Note: the PDK is modified. The flow below ran on IHP SG13G2 with a modified .lib file, in which the cells' delays, pin capacitances and power were randomly rescaled. The results are therefore not those of the original IHP SG13G2. The other PDK files (.lef, .gds, wire RC) are unchanged.

==> config.mk <==
export PLATFORM = ihp-sg13g2
export DESIGN_NAME = fetch_sequencer
export DESIGN_NICKNAME = d
export VERILOG_FILES = /design/src/rtl/fetch_sequencer.sv
export SDC_FILE = /design/constraint.sdc
export NUM_CORES = 1
export LEC_CHECK = 0
export BUFFER_PORTS_ARGS = -buffer_cell sg13g2_buf_2
export CAP_MARGIN = 15
export CORE_MARGIN = 35
export CORE_UTILIZATION = 52
export DETAILED_ROUTE_END_ITERATION = 10
export GPL_TIMING_DRIVEN = 0
export HOLD_SLACK_MARGIN = 0.15
export LIB_FILES = /design/modified/sg13g2_stdcell_typ_1p20V_25C.lib
export PLACE_DENSITY = 0.78
export SYNTH_ARGS = -nofsm -noshare
export SYNTH_HDL_FRONTEND = slang
export SYNTH_SLANG_ARGS = --single-unit
==> constraint.sdc <==
create_clock -name clk -period 2.1 [get_ports clk]
set_input_delay 0.105 -clock clk [delete_from_list [all_inputs] [get_ports clk]]
set_output_delay 0.105 -clock clk [all_outputs]
set_load 0.005 [all_outputs]
==> src/rtl/fetch_sequencer.sv <==
// fetch_sequencer: credit-limited I-cache request sequencer with response FIFO and flush/drain control
// Ports: clk/rst(active-low sync)/clk_en; flush_valid/flush_adr redirect; pred_taken/pred_target next-PC hint;
//        req_valid/req_ready/req_adr cache request; resp_* cache response; out_* FIFO head to decode; stall blocks pop;
//        busy = draining or requests in flight.
module fetch_sequencer #(
  parameter int ADR_W = 32,
  parameter int INST_W = 32,
  parameter int FIFO_DEPTH = 4,
  parameter logic [ADR_W-1:0] RESET_VECTOR = '0
) (
  input  logic              clk,
  input  logic              rst,
  input  logic              clk_en,
  input  logic              stall,
  input  logic              flush_valid,
  input  logic [ADR_W-1:0]  flush_adr,
  input  logic              pred_taken,
  input  logic [ADR_W-1:0]  pred_target,
  output logic              req_valid,
  input  logic              req_ready,
  output logic [ADR_W-1:0]  req_adr,
  input  logic              resp_valid,
  input  logic [ADR_W-1:0]  resp_adr,
  input  logic [INST_W-1:0] resp_data,
  input  logic [ADR_W-1:0]  resp_pred_next,
  input  logic              resp_branch_jump,
  output logic              out_valid,
  output logic [ADR_W-1:0]  out_pc,
  output logic [INST_W-1:0] out_inst,
  output logic [ADR_W-1:0]  out_pred_next,
  output logic              out_branch_jump,
  output logic              busy
);
  localparam int PW = $clog2(FIFO_DEPTH);
  localparam int CW = PW + 1;
  localparam int EW = 2 * ADR_W + INST_W + 1;
  typedef enum logic {RUN, DRAIN} state_t;
  state_t state_q, state_d;
  logic [ADR_W-1:0] pc_q, pc_d;
  logic [CW-1:0] outst_q, outst_d, cnt_q, cnt_d;
  logic [PW-1:0] wr_q, wr_d, rd_q, rd_d;
  logic started_q;
  logic [EW-1:0] mem_q [FIFO_DEPTH];
  logic flush, credit, issue, resp, push, pop;
  // started_q holds off the first request until one enabled cycle after reset release
  always_comb begin
    flush = flush_valid & clk_en;
    credit = ({1'b0, outst_q} + {1'b0, cnt_q}) < (CW + 1)'(FIFO_DEPTH);
    req_valid = rst & started_q & (state_q == RUN) & ~flush_valid & credit;
    issue = req_valid & req_ready & clk_en;
    resp = resp_valid & clk_en;
    out_valid = rst & (cnt_q != '0);
    push = resp & (state_q == RUN) & ~flush;
    pop = out_valid & ~stall & clk_en & ~flush;
    outst_d = outst_q + CW'(issue) - CW'(resp);
    pc_d = flush ? flush_adr : issue ? (pred_taken ? pred_target : pc_q + ADR_W'(4)) : pc_q;
    wr_d = flush ? '0 : wr_q + PW'(push);
    rd_d = flush ? '0 : rd_q + PW'(pop);
    cnt_d = flush ? '0 : cnt_q + CW'(push) - CW'(pop);
    state_d = flush ? (outst_d != '0 ? DRAIN : RUN) : (outst_d == '0 ? RUN : state_q);
  end
  always_ff @(posedge clk) begin
    if (!rst) begin
      state_q <= RUN;
      pc_q <= RESET_VECTOR;
      outst_q <= '0;
      cnt_q <= '0;
      wr_q <= '0;
      rd_q <= '0;
      started_q <= 1'b0;
    end else if (clk_en) begin
      state_q <= state_d;
      pc_q <= pc_d;
      outst_q <= outst_d;
      cnt_q <= cnt_d;
      wr_q <= wr_d;
      rd_q <= rd_d;
      started_q <= 1'b1;
    end
  end
  always_ff @(posedge clk) begin
    if (rst && push) begin
      assert (cnt_q != CW'(FIFO_DEPTH));
      mem_q[wr_q] <= {resp_adr, resp_data, resp_pred_next, resp_branch_jump};
    end
  end
  assign req_adr = pc_q;
  assign {out_pc, out_inst, out_pred_next, out_branch_jump} = mem_q[rd_q];
  assign busy = (state_q == DRAIN) | (outst_q != '0);
endmodule

==> ihp-sg13g2_excerpts/config.mk <==
# Some lines of ihp-sg13g2/config.mk
# The design's config.mk overrides what is set with ?=.
export DONT_USE_CELLS += \
sg13g2_lgcp_1 \
sg13g2_sighold \
sg13g2_slgcp_1 \
sg13g2_dfrbp_2
export CORE_MARGIN ?= 17.5
export PLACE_DENSITY ?= 0.65
export MIN_ROUTING_LAYER    ?= Metal2
export MAX_ROUTING_LAYER    ?= Metal5
==> ihp-sg13g2_excerpts/tech.lef <==
# Some lines of ihp-sg13g2/lef/sg13g2_tech.lef
LAYER Metal1
  TYPE ROUTING ;
  DIRECTION HORIZONTAL ;
  PITCH 0.42 ;
  WIDTH 0.16 ;
END Metal1
LAYER Metal2
  TYPE ROUTING ;
  DIRECTION VERTICAL ;
  PITCH 0.48 ;
  WIDTH 0.20 ;
END Metal2
LAYER Metal3
  TYPE ROUTING ;
  DIRECTION HORIZONTAL ;
  PITCH 0.42 ;
  WIDTH 0.20 ;
END Metal3
LAYER Metal4
  TYPE ROUTING ;
  DIRECTION VERTICAL ;
  PITCH 0.48 ;
  WIDTH 0.20 ;
END Metal4
LAYER Metal5
  TYPE ROUTING ;
  DIRECTION HORIZONTAL ;
  PITCH 0.42 ;
  WIDTH 0.20 ;
END Metal5
# Some lines of ihp-sg13g2/lef/sg13g2_stdcell.lef
SITE CoreSite
  CLASS CORE ;
  SIZE 0.48 BY 3.78 ;
END CoreSite
==> ihp-sg13g2_excerpts/setRC.tcl <==
# Some lines of ihp-sg13g2/setRC.tcl
# Resistance in kohm and capacitance in pF, per um of wire. Final timing uses extracted values instead.
set_layer_rc -layer Metal2 -resistance 2.53519E-03 -capacitance 1.69121E-04
set_layer_rc -layer Metal3 -resistance 1.54329E-03 -capacitance 1.82832E-04
set_layer_rc -layer Metal4 -resistance 6.31424E-04 -capacitance 1.66454E-04
set_layer_rc -layer Metal5 -resistance 6.84051E-04 -capacitance 8.57431E-05
set_wire_rc -signal -resistance 2.07259E-03 -capacitance 1.73072E-04
set_wire_rc -clock -resistance 2.48603E-03 -capacitance 1.44812E-04
==> ihp-sg13g2_excerpts/modified/cells.lib <==
/* Modified .lib (not the original IHP SG13G2 values) */
/* Excerpt of the modified library that the flow read. It holds, for a selection of cell families,
   the type with the most instances after synthesis (run 1). Some cells of the worst setup path
   after layout (run 1) are included. Some of that path's arcs have their delay table, with only the
   index points near the path's slews and loads. Of an arc's conditions, only those that set its
   delay on the path are kept. Further tables are examples, with their first few index points only.
   Everything else is left out. */
/* /design/modified/sg13g2_stdcell_typ_1p20V_25C.lib (modified) */
library (sg13g2_stdcell_typ_1p20V_25C) {
  delay_model : table_lookup;
  capacitive_load_unit (1,pf);
  leakage_power_unit : "1pW";
  time_unit : "1ns";
  voltage_unit : "1V";
  input_threshold_pct_fall : 50;
  input_threshold_pct_rise : 50;
  nom_voltage : 1.2;
  output_threshold_pct_fall : 50;
  output_threshold_pct_rise : 50;
  slew_lower_threshold_pct_fall : 20;
  slew_lower_threshold_pct_rise : 20;
  slew_upper_threshold_pct_fall : 80;
  slew_upper_threshold_pct_rise : 80;
  power_lut_template (POWER_7x7ds1) {
    variable_1 : input_transition_time;
    variable_2 : total_output_net_capacitance;
  }
  lu_table_template (TIMING_DELAY_7x7ds1) {
    variable_1 : input_net_transition;
    variable_2 : total_output_net_capacitance;
  }
  power_lut_template (passive_POWER_7x1ds1) {
    variable_1 : input_transition_time;
  }
  cell (sg13g2_a21oi_1) {
    area : 9.072;
    cell_leakage_power : 87.0025;
    pin (Y) {
      direction : "output";
      function : "!((A1*A2)+B1)";
      timing () {
        related_pin : "A1";
        timing_sense : negative_unate;
        timing_type : combinational;
        cell_rise (TIMING_DELAY_7x7ds1) {
          index_1 ("0.0186, 0.0966, 0.174");
          index_2 ("0.001, 0.0234, 0.039");
          values ( \
            "0.0661434, 0.251971, 0.378918", \
            "0.102433, 0.297738, 0.425283", \
            "0.122299, 0.336217, 0.465385" \
          );
        }
      }
    }
    pin (A1) {
      direction : "input";
      capacitance : 0.00313448;
    }
    pin (A2) {
      direction : "input";
      capacitance : 0.00317147;
    }
    pin (B1) {
      direction : "input";
      capacitance : 0.00299342;
    }
  }
  cell (sg13g2_and2_1) {
    area : 9.072;
    cell_leakage_power : 187.15;
    pin (X) {
      direction : "output";
      function : "(A*B)";
      timing () {
        related_pin : "A";
        timing_sense : positive_unate;
        timing_type : combinational;
        cell_rise (TIMING_DELAY_7x7ds1) {
          index_1 ("0.0966, 0.174, 0.3294");
          index_2 ("0.001, 0.0234");
          values ( \
            "0.185156, 0.316301", \
            "0.224869, 0.357567", \
            "0.280996, 0.419178" \
          );
        }
      }
    }
    pin (A) {
      direction : "input";
      capacitance : 0.00241543;
    }
    pin (B) {
      direction : "input";
      capacitance : 0.00240931;
    }
  }
  cell (sg13g2_buf_1) {
    area : 7.2576;
    cell_leakage_power : 140.103;
    pin (X) {
      direction : "output";
      function : "A";
      internal_power () {
        related_pin : "A";
        rise_power (POWER_7x7ds1) {
          index_1 ("0.0186, 0.0966");
          index_2 ("0.001, 0.0234");
          values ( \
            "0.00720017, 0.00771677", \
            "0.00685824, 0.00728168" \
          );
        }
      }
    }
    pin (A) {
      direction : "input";
      capacitance : 0.00192388;
    }
  }
  cell (sg13g2_buf_8) {
    area : 23.5872;
    pin (X) {
      direction : "output";
      function : "A";
      timing () {
        related_pin : "A";
        timing_sense : positive_unate;
        timing_type : combinational;
        cell_rise (TIMING_DELAY_7x7ds1) {
          index_1 ("0.0186, 0.0966, 0.174, 0.3294, 0.6408");
          index_2 ("0.001, 0.1872");
          values ( \
            "0.0921862, 0.212373", \
            "0.15457, 0.276697", \
            "0.195155, 0.320522", \
            "0.253843, 0.386574", \
            "0.334759, 0.483257" \
          );
        }
      }
    }
    pin (A) {
      direction : "input";
      capacitance : 0.00728091;
    }
  }
  cell (sg13g2_dfrbpq_1) {
    area : 48.9888;
    cell_leakage_power : 408.413;
    pin (Q) {
      direction : "output";
      function : "IQ";
      timing () {
        related_pin : "CLK";
        timing_sense : non_unate;
        timing_type : rising_edge;
        cell_rise (TIMING_DELAY_7x7ds1) {
          index_1 ("0.0186, 0.0966");
          index_2 ("0.0234, 0.039");
          values ( \
            "0.330118, 0.394659", \
            "0.386956, 0.45167" \
          );
        }
      }
    }
    pin (CLK) {
      direction : "input";
      capacitance : 0.00301895;
      internal_power () {
        rise_power (passive_POWER_7x1ds1) {
          index_1 ("0.0186, 0.0966, 0.174");
          values ( \
            "0.0102735, 0.00991427, 0.00993882" \
          );
        }
      }
    }
    pin (D) {
      direction : "input";
      capacitance : 0.00154739;
    }
    pin (RESET_B) {
      direction : "input";
      capacitance : 0.00554446;
    }
    ff (IQ,IQN) {
      clear : "RESET_B'";
      clocked_on : "CLK";
      next_state : "D";
    }
  }
  cell (sg13g2_inv_1) {
    area : 5.4432;
    cell_leakage_power : 81.9042;
    pin (Y) {
      direction : "output";
      function : "!(A)";
      timing () {
        related_pin : "A";
        timing_sense : negative_unate;
        timing_type : combinational;
        cell_rise (TIMING_DELAY_7x7ds1) {
          index_1 ("0.0186, 0.0966");
          index_2 ("0.001, 0.0234");
          values ( \
            "0.0306414, 0.126496", \
            "0.0593518, 0.189795" \
          );
        }
      }
    }
    pin (A) {
      direction : "input";
      capacitance : 0.0030395;
    }
  }
  cell (sg13g2_mux2_1) {
    area : 18.144;
    cell_leakage_power : 251.266;
    pin (X) {
      direction : "output";
      function : "(!S*A0)+(S*A1)";
      timing () {
        related_pin : "A0";
        timing_sense : positive_unate;
        timing_type : combinational;
        cell_rise (TIMING_DELAY_7x7ds1) {
          index_1 ("0.0186, 0.0966");
          index_2 ("0.001, 0.0234");
          values ( \
            "0.107312, 0.203237", \
            "0.155551, 0.251927" \
          );
        }
      }
      internal_power () {
        related_pin : "S";
        rise_power (POWER_7x7ds1) {
          index_1 ("0.0186, 0.0966, 0.174");
          index_2 ("0.001, 0.0234, 0.039");
          values ( \
            "0.00717065, 0.00747132, 0.00749305", \
            "0.00709849, 0.00738392, 0.00743005", \
            "0.00707384, 0.00730334, 0.007352" \
          );
        }
      }
    }
    pin (A0) {
      direction : "input";
      capacitance : 0.00239127;
    }
    pin (A1) {
      direction : "input";
      capacitance : 0.00248076;
    }
    pin (S) {
      direction : "input";
      capacitance : 0.00434327;
    }
  }
  cell (sg13g2_nand2_1) {
    area : 7.2576;
    cell_leakage_power : 72.3086;
    pin (Y) {
      direction : "output";
      function : "!(A*B)";
    }
    pin (A) {
      direction : "input";
      capacitance : 0.00331882;
    }
    pin (B) {
      direction : "input";
      capacitance : 0.00342484;
    }
  }
  cell (sg13g2_nand3_1) {
    area : 9.072;
    pin (Y) {
      direction : "output";
      function : "!(A*B*C)";
      timing () {
        related_pin : "C";
        timing_sense : negative_unate;
        timing_type : combinational;
        cell_fall (TIMING_DELAY_7x7ds1) {
          index_1 ("0.0186, 0.0966");
          index_2 ("0.001, 0.0234, 0.039");
          values ( \
            "0.0611517, 0.205989, 0.305424", \
            "0.0886954, 0.239426, 0.339394" \
          );
        }
      }
    }
    pin (A) {
      direction : "input";
      capacitance : 0.00331174;
    }
    pin (B) {
      direction : "input";
      capacitance : 0.00346091;
    }
    pin (C) {
      direction : "input";
      capacitance : 0.00342605;
    }
  }
  cell (sg13g2_nor2_1) {
    area : 7.2576;
    cell_leakage_power : 125.214;
    pin (Y) {
      direction : "output";
      function : "!(A+B)";
    }
    pin (A) {
      direction : "input";
      capacitance : 0.00328393;
    }
    pin (B) {
      direction : "input";
      capacitance : 0.00315258;
    }
  }
  cell (sg13g2_nor4_2) {
    area : 21.7728;
    pin (Y) {
      direction : "output";
      function : "!(A+B+C+D)";
      timing () {
        related_pin : "C";
        timing_sense : negative_unate;
        timing_type : combinational;
        cell_rise (TIMING_DELAY_7x7ds1) {
          index_1 ("0.0966, 0.174");
          index_2 ("0.001, 0.0468");
          values ( \
            "0.138198, 0.471155", \
            "0.157296, 0.5003" \
          );
        }
      }
    }
    pin (A) {
      direction : "input";
      capacitance : 0.00621959;
    }
    pin (B) {
      direction : "input";
      capacitance : 0.00617453;
    }
    pin (C) {
      direction : "input";
      capacitance : 0.00612582;
    }
    pin (D) {
      direction : "input";
      capacitance : 0.00597669;
    }
  }
  cell (sg13g2_o21ai_1) {
    area : 9.072;
    cell_leakage_power : 167.165;
    pin (Y) {
      direction : "output";
      function : "!((A1+A2)*B1)";
      timing () {
        related_pin : "A2";
        timing_sense : negative_unate;
        timing_type : combinational;
        cell_rise (TIMING_DELAY_7x7ds1) {
          index_1 ("0.0186, 0.0966, 0.174, 0.3294");
          index_2 ("0.001, 0.0234");
          values ( \
            "0.064917, 0.240164", \
            "0.0975661, 0.279711", \
            "0.120482, 0.318342", \
            "0.153542, 0.390156" \
          );
        }
      }
    }
    pin (A1) {
      direction : "input";
      capacitance : 0.00350641;
    }
    pin (A2) {
      direction : "input";
      capacitance : 0.00347422;
    }
    pin (B1) {
      direction : "input";
      capacitance : 0.00333802;
    }
  }
  cell (sg13g2_or3_1) {
    area : 12.7008;
    cell_leakage_power : 121.923;
    pin (X) {
      direction : "output";
      function : "(A+B+C)";
      timing () {
        related_pin : "A";
        timing_sense : positive_unate;
        timing_type : combinational;
        cell_rise (TIMING_DELAY_7x7ds1) {
          index_1 ("0.0186, 0.0966, 0.174");
          index_2 ("0.001, 0.0234, 0.039");
          values ( \
            "0.0664931, 0.136163, 0.181184", \
            "0.108605, 0.178681, 0.223661", \
            "0.137236, 0.208437, 0.253378" \
          );
        }
      }
    }
    pin (A) {
      direction : "input";
      capacitance : 0.00249046;
    }
    pin (B) {
      direction : "input";
      capacitance : 0.00242652;
    }
    pin (C) {
      direction : "input";
      capacitance : 0.00230696;
    }
  }
  cell (sg13g2_tiehi) {
    area : 7.2576;
    cell_leakage_power : 79.5506;
    pin (L_HI) {
      direction : "output";
      function : "1";
    }
  }
  cell (sg13g2_xnor2_1) {
    area : 14.5152;
    cell_leakage_power : 270.726;
    pin (Y) {
      direction : "output";
      function : "!(A^B)";
    }
    pin (A) {
      direction : "input";
      capacitance : 0.00494718;
    }
    pin (B) {
      direction : "input";
      capacitance : 0.00447771;
    }
  }
  cell (sg13g2_xor2_1) {
    area : 14.5152;
    pin (X) {
      direction : "output";
      function : "(A^B)";
      timing () {
        related_pin : "B";
        timing_sense : positive_unate;
        timing_type : combinational;
        when : "!A";
        cell_fall (TIMING_DELAY_7x7ds1) {
          index_1 ("0.0186, 0.0966, 0.174");
          index_2 ("0.001, 0.0234");
          values ( \
            "0.13602, 0.238352", \
            "0.188459, 0.293217", \
            "0.224167, 0.331561" \
          );
        }
      }
    }
    pin (A) {
      direction : "input";
      capacitance : 0.00505584;
    }
    pin (B) {
      direction : "input";
      capacitance : 0.00451934;
    }
  }
}
Results with the modified .lib:
# The excerpt's cells in the synthesized netlist (run 1)
[synth_cells_by_type]
columns = ["cell_type", "n", "total_area_um2"]
rows = [
  ["dfrbpq_1", 434, 21261.1],
  ["mux2_1", 395, 7166.9],
  ["buf_1", 130, 943.5],
  ["o21ai_1", 53, 480.8],
  ["a21oi_1", 41, 372.0],
  ["nor2_1", 37, 268.5],
  ["buf_8", 35, 825.6],
  ["nand2_1", 33, 239.5],
  ["inv_1", 23, 125.2],
  ["nand3_1", 21, 190.5],
  ["and2_1", 15, 136.1],
  ["xnor2_1", 10, 145.2],
  ["xor2_1", 6, 87.1],
  ["or3_1", 4, 50.8],
  ["nor4_2", 2, 43.5],
  ["tiehi", 1, 7.3],
  ["other types (21)", 270, 5796.6],
  ["all cells", 1510, 38140.1],
]

# Slew, load and delay along the final worst setup path (run 1)
# Loads are pin plus wire capacitance. Wire resistance can move a delay away from a plain table lookup.
[layout_path_start]
path_type = "reg-to-reg"
launch_clk_at_ns = 0.6112
[layout_path_arcs]
columns = ["cell_type", "pins", "edge_in_out", "input_wire_delay_ns", "input_transition_ns", "fanout", "load_cap_pF", "cell_delay_ns"]
rows = [
  ["dfrbpq_1", "CLK to Q", "rise to rise", 0.0000, 0.0474, 2, 0.0278, 0.3689],
  ["buf_8", "A to X", "rise to rise", 0.0006, 0.1765, 4, 0.0228, 0.2107],
  ["nand4_1", "D to Y", "rise to fall", 0.0005, 0.0527, 1, 0.0074, 0.1554],
  ["nor4_2", "C to Y", "fall to rise", 0.0000, 0.1254, 4, 0.0248, 0.3204],
  ["and2_1", "A to X", "rise to rise", 0.0007, 0.3192, 1, 0.0154, 0.3656],
  ["buf_8", "A to X", "rise to rise", 0.0004, 0.1481, 7, 0.0433, 0.2096],
  ["nand3_1", "C to Y", "rise to fall", 0.0001, 0.0644, 1, 0.0095, 0.1334],
  ["xor2_1", "B to X", "fall to fall", 0.0002, 0.1295, 1, 0.0122, 0.2566],
  ["o21ai_1", "A2 to Y", "fall to rise", 0.0002, 0.1720, 1, 0.0042, 0.1479],
]
[layout_path_end]
arrival_ns = 2.7823
required_ns = 2.5182
setup_slack_ns = -0.2641

Results with the modified .lib:
==> out/results.tsv, run 1 <==
metric	value	unit
grt_max_degree	9	
initial_core_util	53.24	%
ys.warnings.count	1	
port_buffers	199	
ff2ff_setup_slack	-0.26	ns
final_area	53380	sq um
setup-violations-final	141	
fin_setup_tns	-10.88	ns
io_pins	301	
vdd_drop_max	0.006945	V
vias	15080	
clock_path_buffers	3	
antenna_found_initial	0	
max_stage_delay	0.37	ns
violations	negative setup slack	
drtIter0Drc	855	
crit_slowest_cell	dfrbpq_1	
place.gp.congestion	0.5800	
root_buffer	buf_8	
first_global_vias	15920	
cap_violations	0	
first_pass_iters	5	
status	finished, violations left	
dp_hpwl	63.24	mm
syn2layout_area_growth	39.96	%
start_kind	flip-flop	
clkLatencyLatePin	0.62	ns
period_share	112.6	%
final_common_cell	tiehi	
p_per_area	404.4	nW/um^2
dieArea	116200	sq um
end_kind	flip-flop	
hold_viol	0	
seq_area_frac_synth	55.74	%
syn_avg_cell_area	25.26	sq um
htreeDepth	3	
cp_cell_sequence	buf_8 > nand4_1 > nor4_2 > and2_1 > buf_8 > nand3_1 > xor2_1 > o21ai_1	
grt_setup_unrepaired	true	
rows	70	
vias_per_cell	5.916	
drv_slew	0	
drt_wl_total	91.23	mm
dpl-instance-area	43680	sq um
nWellTaps	0	
grtUsageTotal	9.691	%
die_h	340.8	um
clkSinkCount	434	
clk_pin_slew	0.05	ns
nets	2718	
critical_path_arrival	2.78	ns
leakage	2123	nW
drv_fanout	0	
hp-class	in -> reg	
synth_area	38140	sq um
wire_per_inst	35.79	um
post-route-worst-setup-slack	-0.2641	ns
syn_inst	1510	
grt_overflow	0	
final.min_clock_period	2.364	ns
cts_tree	done	
cp_common_cell	buf_8	
path_class	reg -> reg	
dieWidth	340.8	um
layout-drive-gt1-share	21.54	%
grt_pass1_wl	129.8	mm
core_area	71630	sq um
required	2.52	ns
maxSlewHeadroom	81.43	%
numCtsBuffers	64	
n_antenna_cell	0	
synth.distinct_cells	37	
final_util	74.52	%
ys_ff_latch	434	
layout_common_cells	434 x tiehi, 413 x dfrbpq_1, 395 x mux2_1	
path_max_fanout	7	
max_freq	423.0	MHz
finClkSkew	0.02586	ns
drcViolationCount	0	
worstMarginPinSlew	0.4657	ns
ant_nets	0	
## cells in the mapped netlist (all sizes together)
cell type,count,area [sq um]
dfrbpq,434,21260
mux2,396,7187
buf,233,2676
mux4,97,3696
o21ai,53,480.8
a21oi,41,372.0
nor2,39,290.3
nand2,35,261.3
inv,25,139.7
nand3,21,190.5
nor3,16,174.2
and2,15,136.1
nand4,15,163.3
nor2b,13,117.9
a221oi,11,159.7
a22oi,10,108.5
xnor2,10,145.2
nor4,9,119.8
and3,7,88.91
a21o,6,76.20
nand2b,6,54.43
xor2,6,87.09
or3,4,50.80
and4,3,43.55
nand3b,3,38.10
or4,1,14.52
tiehi,1,7.258
## cell type report
cell class / instances / area [sq um]
inverter: 25 / 145.2
timing repair buffer: 566 / 8528
tie: 434 / 3150
clock buffer: 66 / 2798
fill: 2586 / 18250
buffer: 207 / 3188
multi-input combinational: 817 / 14270
sequential: 434 / 21300
## stage by stage
stage | worst slack (ns) | std cells | power (mW) | hold slack (ns)
floorplan | 0.00004619 | 1943 | 12.64 | 0.2611
global placement | -0.4696 | 2142 | 13.50 | 0.3933
detailed placement | -1.504 | 2224 | 13.59 | 0.3969
CTS | -0.2802 | 2501 | 21.49 | 0.1501
global route | -0.3678 | 2549 | 22.16 | 0.2195
finish | -0.2641 | 2549 | 21.59 | 0.2417
## worst max-delay path, delay by kind of cell, from the launching register on
family	cells	cell delay (ns)
simple gates	4	0.98
buf+inv	2	0.42
flops	1	0.37
xor+xnor	1	0.26
compound gates	1	0.15
## cells by family (layout without fill, tap and decap cells)
kind of cell | count (synthesis) | in the layout | synth area share [%]
compound gates | 121 | 121 | 3.139
other cells | 1 | 434 | 0.01903
xor+xnor | 16 | 16 | 0.6089
mux | 493 | 493 | 28.53
simple gates | 187 | 187 | 4.572
buf+inv | 258 | 864 | 7.383
flops | 434 | 434 | 55.74
## state kept, by name, summed over array words and instances (netlist names), named ones only
name	count
started_q	1
outst_q	3
mem_q	388
req_adr	32
wr_q	2
state_q	1
cnt_q	3
rd_q	2
## worst paths after layout
kind | from | end | cells after the start
max | req_adr[17] | req_adr[24] | 8
min | resp_valid | wr_q[0] | 6
max reg2reg | req_adr[17] | req_adr[24] | 8
min reg2reg | mem_q[0][79] | mem_q[0][79] | 1
## what timing repair did
item                                    CTS  global route
endpoints found under the setup margin  462           437
pin swaps                                19            67
resized for setup                       283           179
endpoints found under the hold margin   430             0
setup buffers                            57            67
hold buffers                            169             0
## power by group
part / internal (mW) / switching [mW] / total (mW)
sequential: 11.2 / 0.250 / 11.5
clock: 5.33 / 2.35 / 7.68
combinational: 1.48 / 0.932 / 2.41
## routing by layer
metal / global-route usage, % / wire [um] / vias to the layer above
Metal5: 0 / 121 / -
Metal4: 0.3755 / 3727 / 12
Metal3: 15.00 / 38060 / 531
Metal2: 24.31 / 49330 / 7062
Metal1: - / - / 7474
Power figures use the tool's default switching activity.
==> inputs of run 2 (changes only) <==
--- a/config.mk
+++ b/config.mk
@@ -14,6 +14,7 @@
 export HOLD_SLACK_MARGIN = 0.15
 export LIB_FILES = /design/modified/sg13g2_stdcell_typ_1p20V_25C.lib
 export PLACE_DENSITY = 0.78
+export SKIP_CTS_REPAIR_TIMING = 1
 export SYNTH_ARGS = -nofsm -noshare
 export SYNTH_HDL_FRONTEND = slang
 export SYNTH_SLANG_ARGS = --single-unit
Results with the modified .lib:
==> run 2 against run 1 <==
The flow still finishes with violations (negative setup slack). Largest power group unchanged. Clock power about the same. Largest cell class unchanged. Critical path type unchanged. First-iteration DRC count fell by 1.1%. Global-route usage shrank 0.98 points. Wire length fell by 3.8%. Sequential power about the same. Critical endpoint is now req_adr[0].
==> out/results.tsv, run 2 (same netlist as run 1, synthesis figures left out) <==
metric	value	unit	change
status	finished, violations left		unchanged
violations	negative setup slack		unchanged
max_stage_delay	0.30	ns	was 0.37 ns
hold_start	req_ready		was resp_valid
dieWidth	340.8	um	unchanged
clk_pin_slew	0.05	ns	about the same
crit_buf_inv	6		was 2
grt_max_degree	9		unchanged
clkLatencyLatePin	0.61	ns	was 0.62 ns
vias_per_cell	5.847		was 5.916
end_kind	flip-flop		unchanged
grtUsageTotal	8.708	%	was 9.691%
hold_viol	0		unchanged
nets	2692		was 2718
seqPwrFrac	53.4	%	was 53.2%
grt_overflow	0		unchanged
numCtsBuffers	64		unchanged
drt_wl_total	87.74	mm	was 91.23 mm
drtIter0Drc	846		was 855
cap_violations	0		unchanged
cp_common_cell	buf_8		unchanged
leakage	2173	nW	was 2123 nW
final.min_clock_period	2.514	ns	was 2.364 ns
core_area	71630	sq um	unchanged
htreeDepth	3		unchanged
r2r_start	outst_q[1]		was req_adr[17]
regMostFlops	mem_q		unchanged
clock_path_buffers	3		unchanged
vdd_drop_max	0.008069	V	was 0.006945 V
final_area	52290	sq um	was 53380 sq um
path_class	reg -> reg		unchanged
dp_hpwl	63.24	mm	unchanged
port_buffers	199		unchanged
layout_common_cells	434 x tiehi, 423 x dfrbpq_1, 395 x mux2_1		was 434 x tiehi, 413 x dfrbpq_1, 395 x mux2_1
hold_ws	0.2721	ns	was 0.2417 ns
p_per_area	411.3	nW/um^2	was 404.4 nW/um^2
cts_tree	done		unchanged
drv_slew	0		unchanged
hp-class	in -> reg		unchanged
p_int	18.00	mW	was 18.05 mW
vias	14750		was 15080
start_kind	flip-flop		unchanged
crit_slowest_cell	and2_1		was dfrbpq_1
first_global_vias	14650		was 15920
ant_nets	0		unchanged
final_common_cell	tiehi		unchanged
worstSetupPathDepth	11		was 8
first_pass_iters	5		unchanged
grt_pass1_wl	115.8	mm	was 129.8 mm
worstHoldEndpoint	req_adr[17]		was wr_q[0]
wire_per_inst	34.77	um	was 35.79 um
syn2layout_area_growth	37.11	%	was 39.96%
place.gp.congestion	0.5800		unchanged
maxSlewHeadroom	80.82	%	was 81.43%
rows	70		unchanged
n_fill_cell	2693		was 2586
dieArea	116200	sq um	unchanged
period_share	119.7	%	was 112.6%
setup-violations-final	157		was 141
die_h	340.8	um	unchanged
largest_reg_flops	388		unchanged
required	2.46	ns	was 2.52 ns
drcViolationCount	0		unchanged
initial_core_util	53.24	%	unchanged
p_clk_share	35.7	%	was 35.6%
nWellTaps	0		unchanged
finClkSkew	0.01890	ns	was 0.02586 ns
reg2regPathDepth	11		was 8
dpl-instance-area	43680	sq um	unchanged
critPathTopFamily	buffers and inverters		was simple AND/OR/NAND/NOR gates
ff2ff_setup_slack	-0.41	ns	was -0.26 ns
cp_cell_sequence	buf_2 > inv_2 > a21oi_2 > buf_8 > o21ai_1 > and2_1 > buf_8 > buf_16 > buf_4 > nand2_1 > a221oi_1		was buf_8 > nand4_1 > nor4_2 > and2_1 > buf_8 > nand3_1 > xor2_1 > o21ai_1
place_inst	2224		unchanged
register_area	21280	sq um	was 21300 sq um
clkSinkCount	434		unchanged
post-route-worst-setup-slack	-0.4143	ns	was -0.2641 ns
r2r-end	req_adr[0]		was req_adr[24]
multi_input_area	14120	sq um	was 14270 sq um
p_sw_share	16.29	%	was 16.36%
max_freq	397.7	MHz	was 423.0 MHz
p_comb_share	10.9	%	was 11.2%
worstMarginPinSlew	0.4810	ns	was 0.4657 ns
path_max_fanout	8		was 7
p_switching	3.503	mW	was 3.531 mW
grt_setup_unrepaired	true		unchanged
hold_depth	7		was 6
io_pins	301		unchanged
layout-drive-gt1-share	19.74	%	was 21.54%
root_buffer	buf_8		unchanged
antenna_found_initial	0		unchanged
n_antenna_cell	0		unchanged
final_cells	2523		was 2549
drv_fanout	0		unchanged
critical_path_arrival	2.87	ns	was 2.78 ns
## run 2: cell types whose count changed in the layout (fill, tap and decap cells not counted), sizes merged
cell / before / now
buf: 670 / 644
## run 2: area by class of cell
cell class	instances	area share, %
buffer	219	6.256
clock buffer	66	5.350
inverter	25	0.2672
multi-input combinational	817	27.00
sequential	434	40.69
tie	434	6.023
timing repair buffer	528	14.41
## run 2: worst min-delay path, delay by kind of cell
| kind | cells | cell delay, ns |
|---|---|---|
| compound gates | 3 | 0.18 |
| buf+inv | 1 | 0.10 |
| simple gates | 3 | 0.44 |
## run 2: power by group through the flow
stage / sequential (mW) / combinational [mW] / clock [mW]
finish: 11.5 / 2.34 / 7.69
global route: 11.5 / 2.54 / 8.02
CTS: 11.5 / 1.99 / 7.73
detailed placement: 11.6 / 1.97 / 0
global placement: 11.6 / 1.92 / 0
floorplan: 11.5 / 1.11 / 0
## run 2: worst max path at each step
stage	start	end	slack [ns]
floorplan	req_adr[21]	req_adr[30]	0.00005
global placement	flip-flop	out_pc[30]	-0.47
detailed placement	flush_valid	mem_q[0][50]	-1.50
CTS	flip-flop	out_pc[30]	-2.14
global route	outst_q[1]	req_adr[0]	-0.54
finish	outst_q[1]	req_adr[0]	-0.41
## run 2: stage by stage
| stage | TNS [ns] | power, mW | setup slack, ns | utilization (%) |
|---|---|---|---|---|
| after detailed placement | -359.72 | 13.59 | -1.504 | 60.98 |
| final | -16.69 | 21.51 | -0.4143 | 73.00 |
| after CTS | -328.91 | 21.18 | -2.137 | 64.89 |
| after global routing | -46.25 | 22.07 | -0.5383 | 73.00 |
| after floorplan | 0 | 12.64 | 0.00004619 | - |
| after global placement | -35.54 | 13.50 | -0.4696 | 60.15 |
## run 2: routing by layer
layer	vias up	global-route usage, %	routed length [um]	part of all wire, %
Metal3	415	14.45	37660	43
Metal1	7425	-	-	-
Metal5	-	0	77	0.088
Metal2	6889	20.84	47110	54
Metal4	23	0.1395	2894	3.3
==> inputs of run 3 (changes only) <==
--- a/config.mk
+++ b/config.mk
@@ -13,7 +13,7 @@
 export GPL_TIMING_DRIVEN = 0
 export HOLD_SLACK_MARGIN = 0.15
 export LIB_FILES = /design/modified/sg13g2_stdcell_typ_1p20V_25C.lib
-export PLACE_DENSITY = 0.78
+export PLACE_DENSITY = 0.76
 export SKIP_CTS_REPAIR_TIMING = 1
 export SYNTH_ARGS = -nofsm -noshare
 export SYNTH_HDL_FRONTEND = slang
Results with the modified .lib:
==> run 3 against run 2 <==
The run still ends with negative setup slack unresolved. Critical path depth is 2 lower. Non-clock buffer count rose by 27. Clock skew rose by 0.0048 ns. Global-route usage down 0.094 points. Combinational power is 2% higher. Setup slack better by 0.051 ns. Register-to-register slack better by 0.05 ns. Sequential cell count did not move. Highest routed layer unchanged.
==> out/results.tsv, run 3 (same netlist as run 1, synthesis figures left out) <==
metric	value	unit	change
max_freq	406.0	MHz	was 397.7 MHz
vdd_drop_max	0.007256	V	was 0.008069 V
vias_per_cell	5.791		was 5.847
worstSetupEndpoint	req_adr[22]		was req_adr[0]
worstSetupPathDepth	9		was 11
finClkSkew	0.02374	ns	was 0.01890 ns
cts_tree	done		unchanged
vias	14770		was 14750
max_stage_delay	0.39	ns	was 0.30 ns
syn2layout_area_growth	39.14	%	was 37.11%
seqPwrFrac	53.3	%	was 53.4%
grt_pass1_wl	114.7	mm	was 115.8 mm
root_buffer	buf_8		unchanged
crit_path_start	req_adr[5]		was outst_q[1]
p_clk_share	35.6	%	was 35.7%
drt_wl_total	87.21	mm	was 87.74 mm
numCtsBuffers	64		unchanged
drv_slew	0		unchanged
p_comb_share	11.1	%	was 10.9%
nWellTaps	0		unchanged
path_class	reg -> reg		unchanged
p_int	18.06	mW	was 18.00 mW
first_global_vias	14560		was 14650
initial_core_util	53.24	%	unchanged
htreeDepth	3		unchanged
cap_violations	0		unchanged
cp_common_cell	buf_8		unchanged
r2r_start	req_adr[5]		was outst_q[1]
end_kind	flip-flop		unchanged
p_sw_share	16.13	%	was 16.29%
setup-violations-final	161		was 157
grt_overflow	0		unchanged
ant_nets	0		unchanged
required	2.52	ns	was 2.46 ns
dr_wl_metal4	2.591	mm	was 2.894 mm
drcViolationCount	0		unchanged
reg2regPathDepth	9		was 11
leakage	2128	nW	was 2173 nW
rows	70		unchanged
largest_reg_flops	388		unchanged
regMostFlops	mem_q		unchanged
violations	negative setup slack		unchanged
drtIter0Drc	819		was 846
final_common_cell	tiehi		unchanged
post-route-worst-setup-slack	-0.3629	ns	was -0.4143 ns
grt_setup_unrepaired	true		unchanged
maxSlewHeadroom	79.82	%	was 80.82%
r2r-end	req_adr[22]		was req_adr[0]
dp_hpwl	62.59	mm	was 63.24 mm
cp_cell_sequence	buf_8 > nand4_1 > buf_8 > nor4_2 > and2_1 > buf_8 > nand3_1 > xor2_1 > o21ai_1		was buf_2 > inv_2 > a21oi_2 > buf_8 > o21ai_1 > and2_1 > buf_8 > buf_16 > buf_4 > nand2_1 > a221oi_1
dieWidth	340.8	um	unchanged
core_area	71630	sq um	unchanged
clkLatencyLatePin	0.62	ns	was 0.61 ns
place.gp.congestion	0.5762		was 0.5800
worstMarginPinSlew	0.5059	ns	was 0.4810 ns
hp-class	in -> reg		unchanged
die_h	340.8	um	unchanged
crit_slowest_cell	nor4_2		was and2_1
wire_per_inst	34.20	um	was 34.77 um
first_pass_iters	4		was 5
layout_common_cells	434 x tiehi, 419 x dfrbpq_1, 395 x mux2_1		was 434 x tiehi, 423 x dfrbpq_1, 395 x mux2_1
drv_fanout	0		unchanged
clkSinkCount	434		unchanged
p_per_area	405.9	nW/um^2	was 411.3 nW/um^2
critPathTopFamily	simple AND/OR/NAND/NOR gates		was buffers and inverters
hold_viol	0		unchanged
dr_wl_metal3	38.19	mm	was 37.66 mm
io_pins	301		unchanged
path_max_fanout	6		was 8
grtUsageTotal	8.614	%	was 8.708%
grt_max_degree	9		unchanged
nets	2719		was 2692
start_kind	flip-flop		unchanged
ff2ff_setup_slack	-0.36	ns	was -0.41 ns
dieArea	116200	sq um	unchanged
period_share	117.3	%	was 119.7%
final_util	74.08	%	was 73.00%
final.min_clock_period	2.463	ns	was 2.514 ns
port_buffers	199		unchanged
clock_path_buffers	3		unchanged
fin_setup_tns	-16.05	ns	was -16.69 ns
crit_buf_inv	3		was 6
wl_metal2	46.33	mm	was 47.11 mm
p_switching	3.474	mW	was 3.503 mW
status	finished, violations left		unchanged
routed.top_layer	Metal5		unchanged
layout-drive-gt1-share	20.59	%	was 19.74%
n_antenna_cell	0		unchanged
clk_pin_slew	0.05	ns	about the same
critical_path_arrival	2.88	ns	was 2.87 ns
antenna_found_initial	0		unchanged
## run 3: worst reg2reg max path, stage delays in order (launching register included)
cell and delay, ns:
dfrbpq_2 0.31, buf_8 0.15, nand4_1 0.16, buf_8 0.20, nor4_2 0.39, and2_1 0.37
buf_8 0.18, nand3_1 0.10, xor2_1 0.23, o21ai_1 0.16
## run 3: layout make-up
type | count | area (sq um)
Clock buffer | 66 | 2798
Tie cell | 434 | 3150
Multi-Input combinational cell | 817 | 14250
Buffer | 212 | 3251
Inverter | 25 | 143.3
Fill cell | 2635 | 18560
Sequential cell | 434 | 21290
Timing Repair Buffer | 562 | 8187
## run 3: worst min path at each step
| stage | start | end | slack [ns] | cells past startpoint |
|---|---|---|---|---|
| 4_1_cts | pred_target[12] | req_adr[12] | -0.28 | 3 |
| 2_1_floorplan | pred_target[11] | req_adr[11] | 0.26 | 2 |
| 6_report | resp_valid | outst_q[0] | 0.18 | 4 |
| 5_1_grt | resp_valid | outst_q[0] | 0.17 | 4 |
| 3_5_place_dp | pred_target[14] | req_adr[14] | 0.40 | 3 |
| 3_3_place_gp | pred_target[14] | req_adr[14] | 0.40 | 3 |
## run 3: per-layer routing
| layer | vias up | track usage, % |
|---|---|---|
| Metal3 | 412 | 14.58 |
| Metal2 | 6862 | 20.37 |
| Metal1 | 7481 | - |
| Metal4 | 11 | 0.03218 |
| Metal5 | - | 0 |
## run 3: power by group through the flow
stage | logic (mW) | clock network [mW] | registers, mW
final | 2.39 | 7.67 | 11.5
after global routing | 2.58 | 8.04 | 11.5
after CTS | 1.98 | 7.73 | 11.5
after detailed placement | 1.96 | 0 | 11.6
after global placement | 1.91 | 0 | 11.6
after floorplan | 1.11 | 0 | 11.5
## run 3: metrics by stage
step / cell area, sq um / hold WS (ns) / power, mW / cells / worst slack, ns
floorplan: 41280 / 0.2611 / 12.64 / 1943 / 0.00004619
global route: 53070 / 0.1668 / 22.14 / 2550 / -0.4465
detailed placement: 43680 / 0.4033 / 13.57 / 2224 / -1.507
global placement: 43090 / 0.3983 / 13.50 / 2142 / -0.4442
CTS: 46480 / -0.2838 / 21.17 / 2290 / -2.109
finish: 53070 / 0.1794 / 21.54 / 2550 / -0.3629
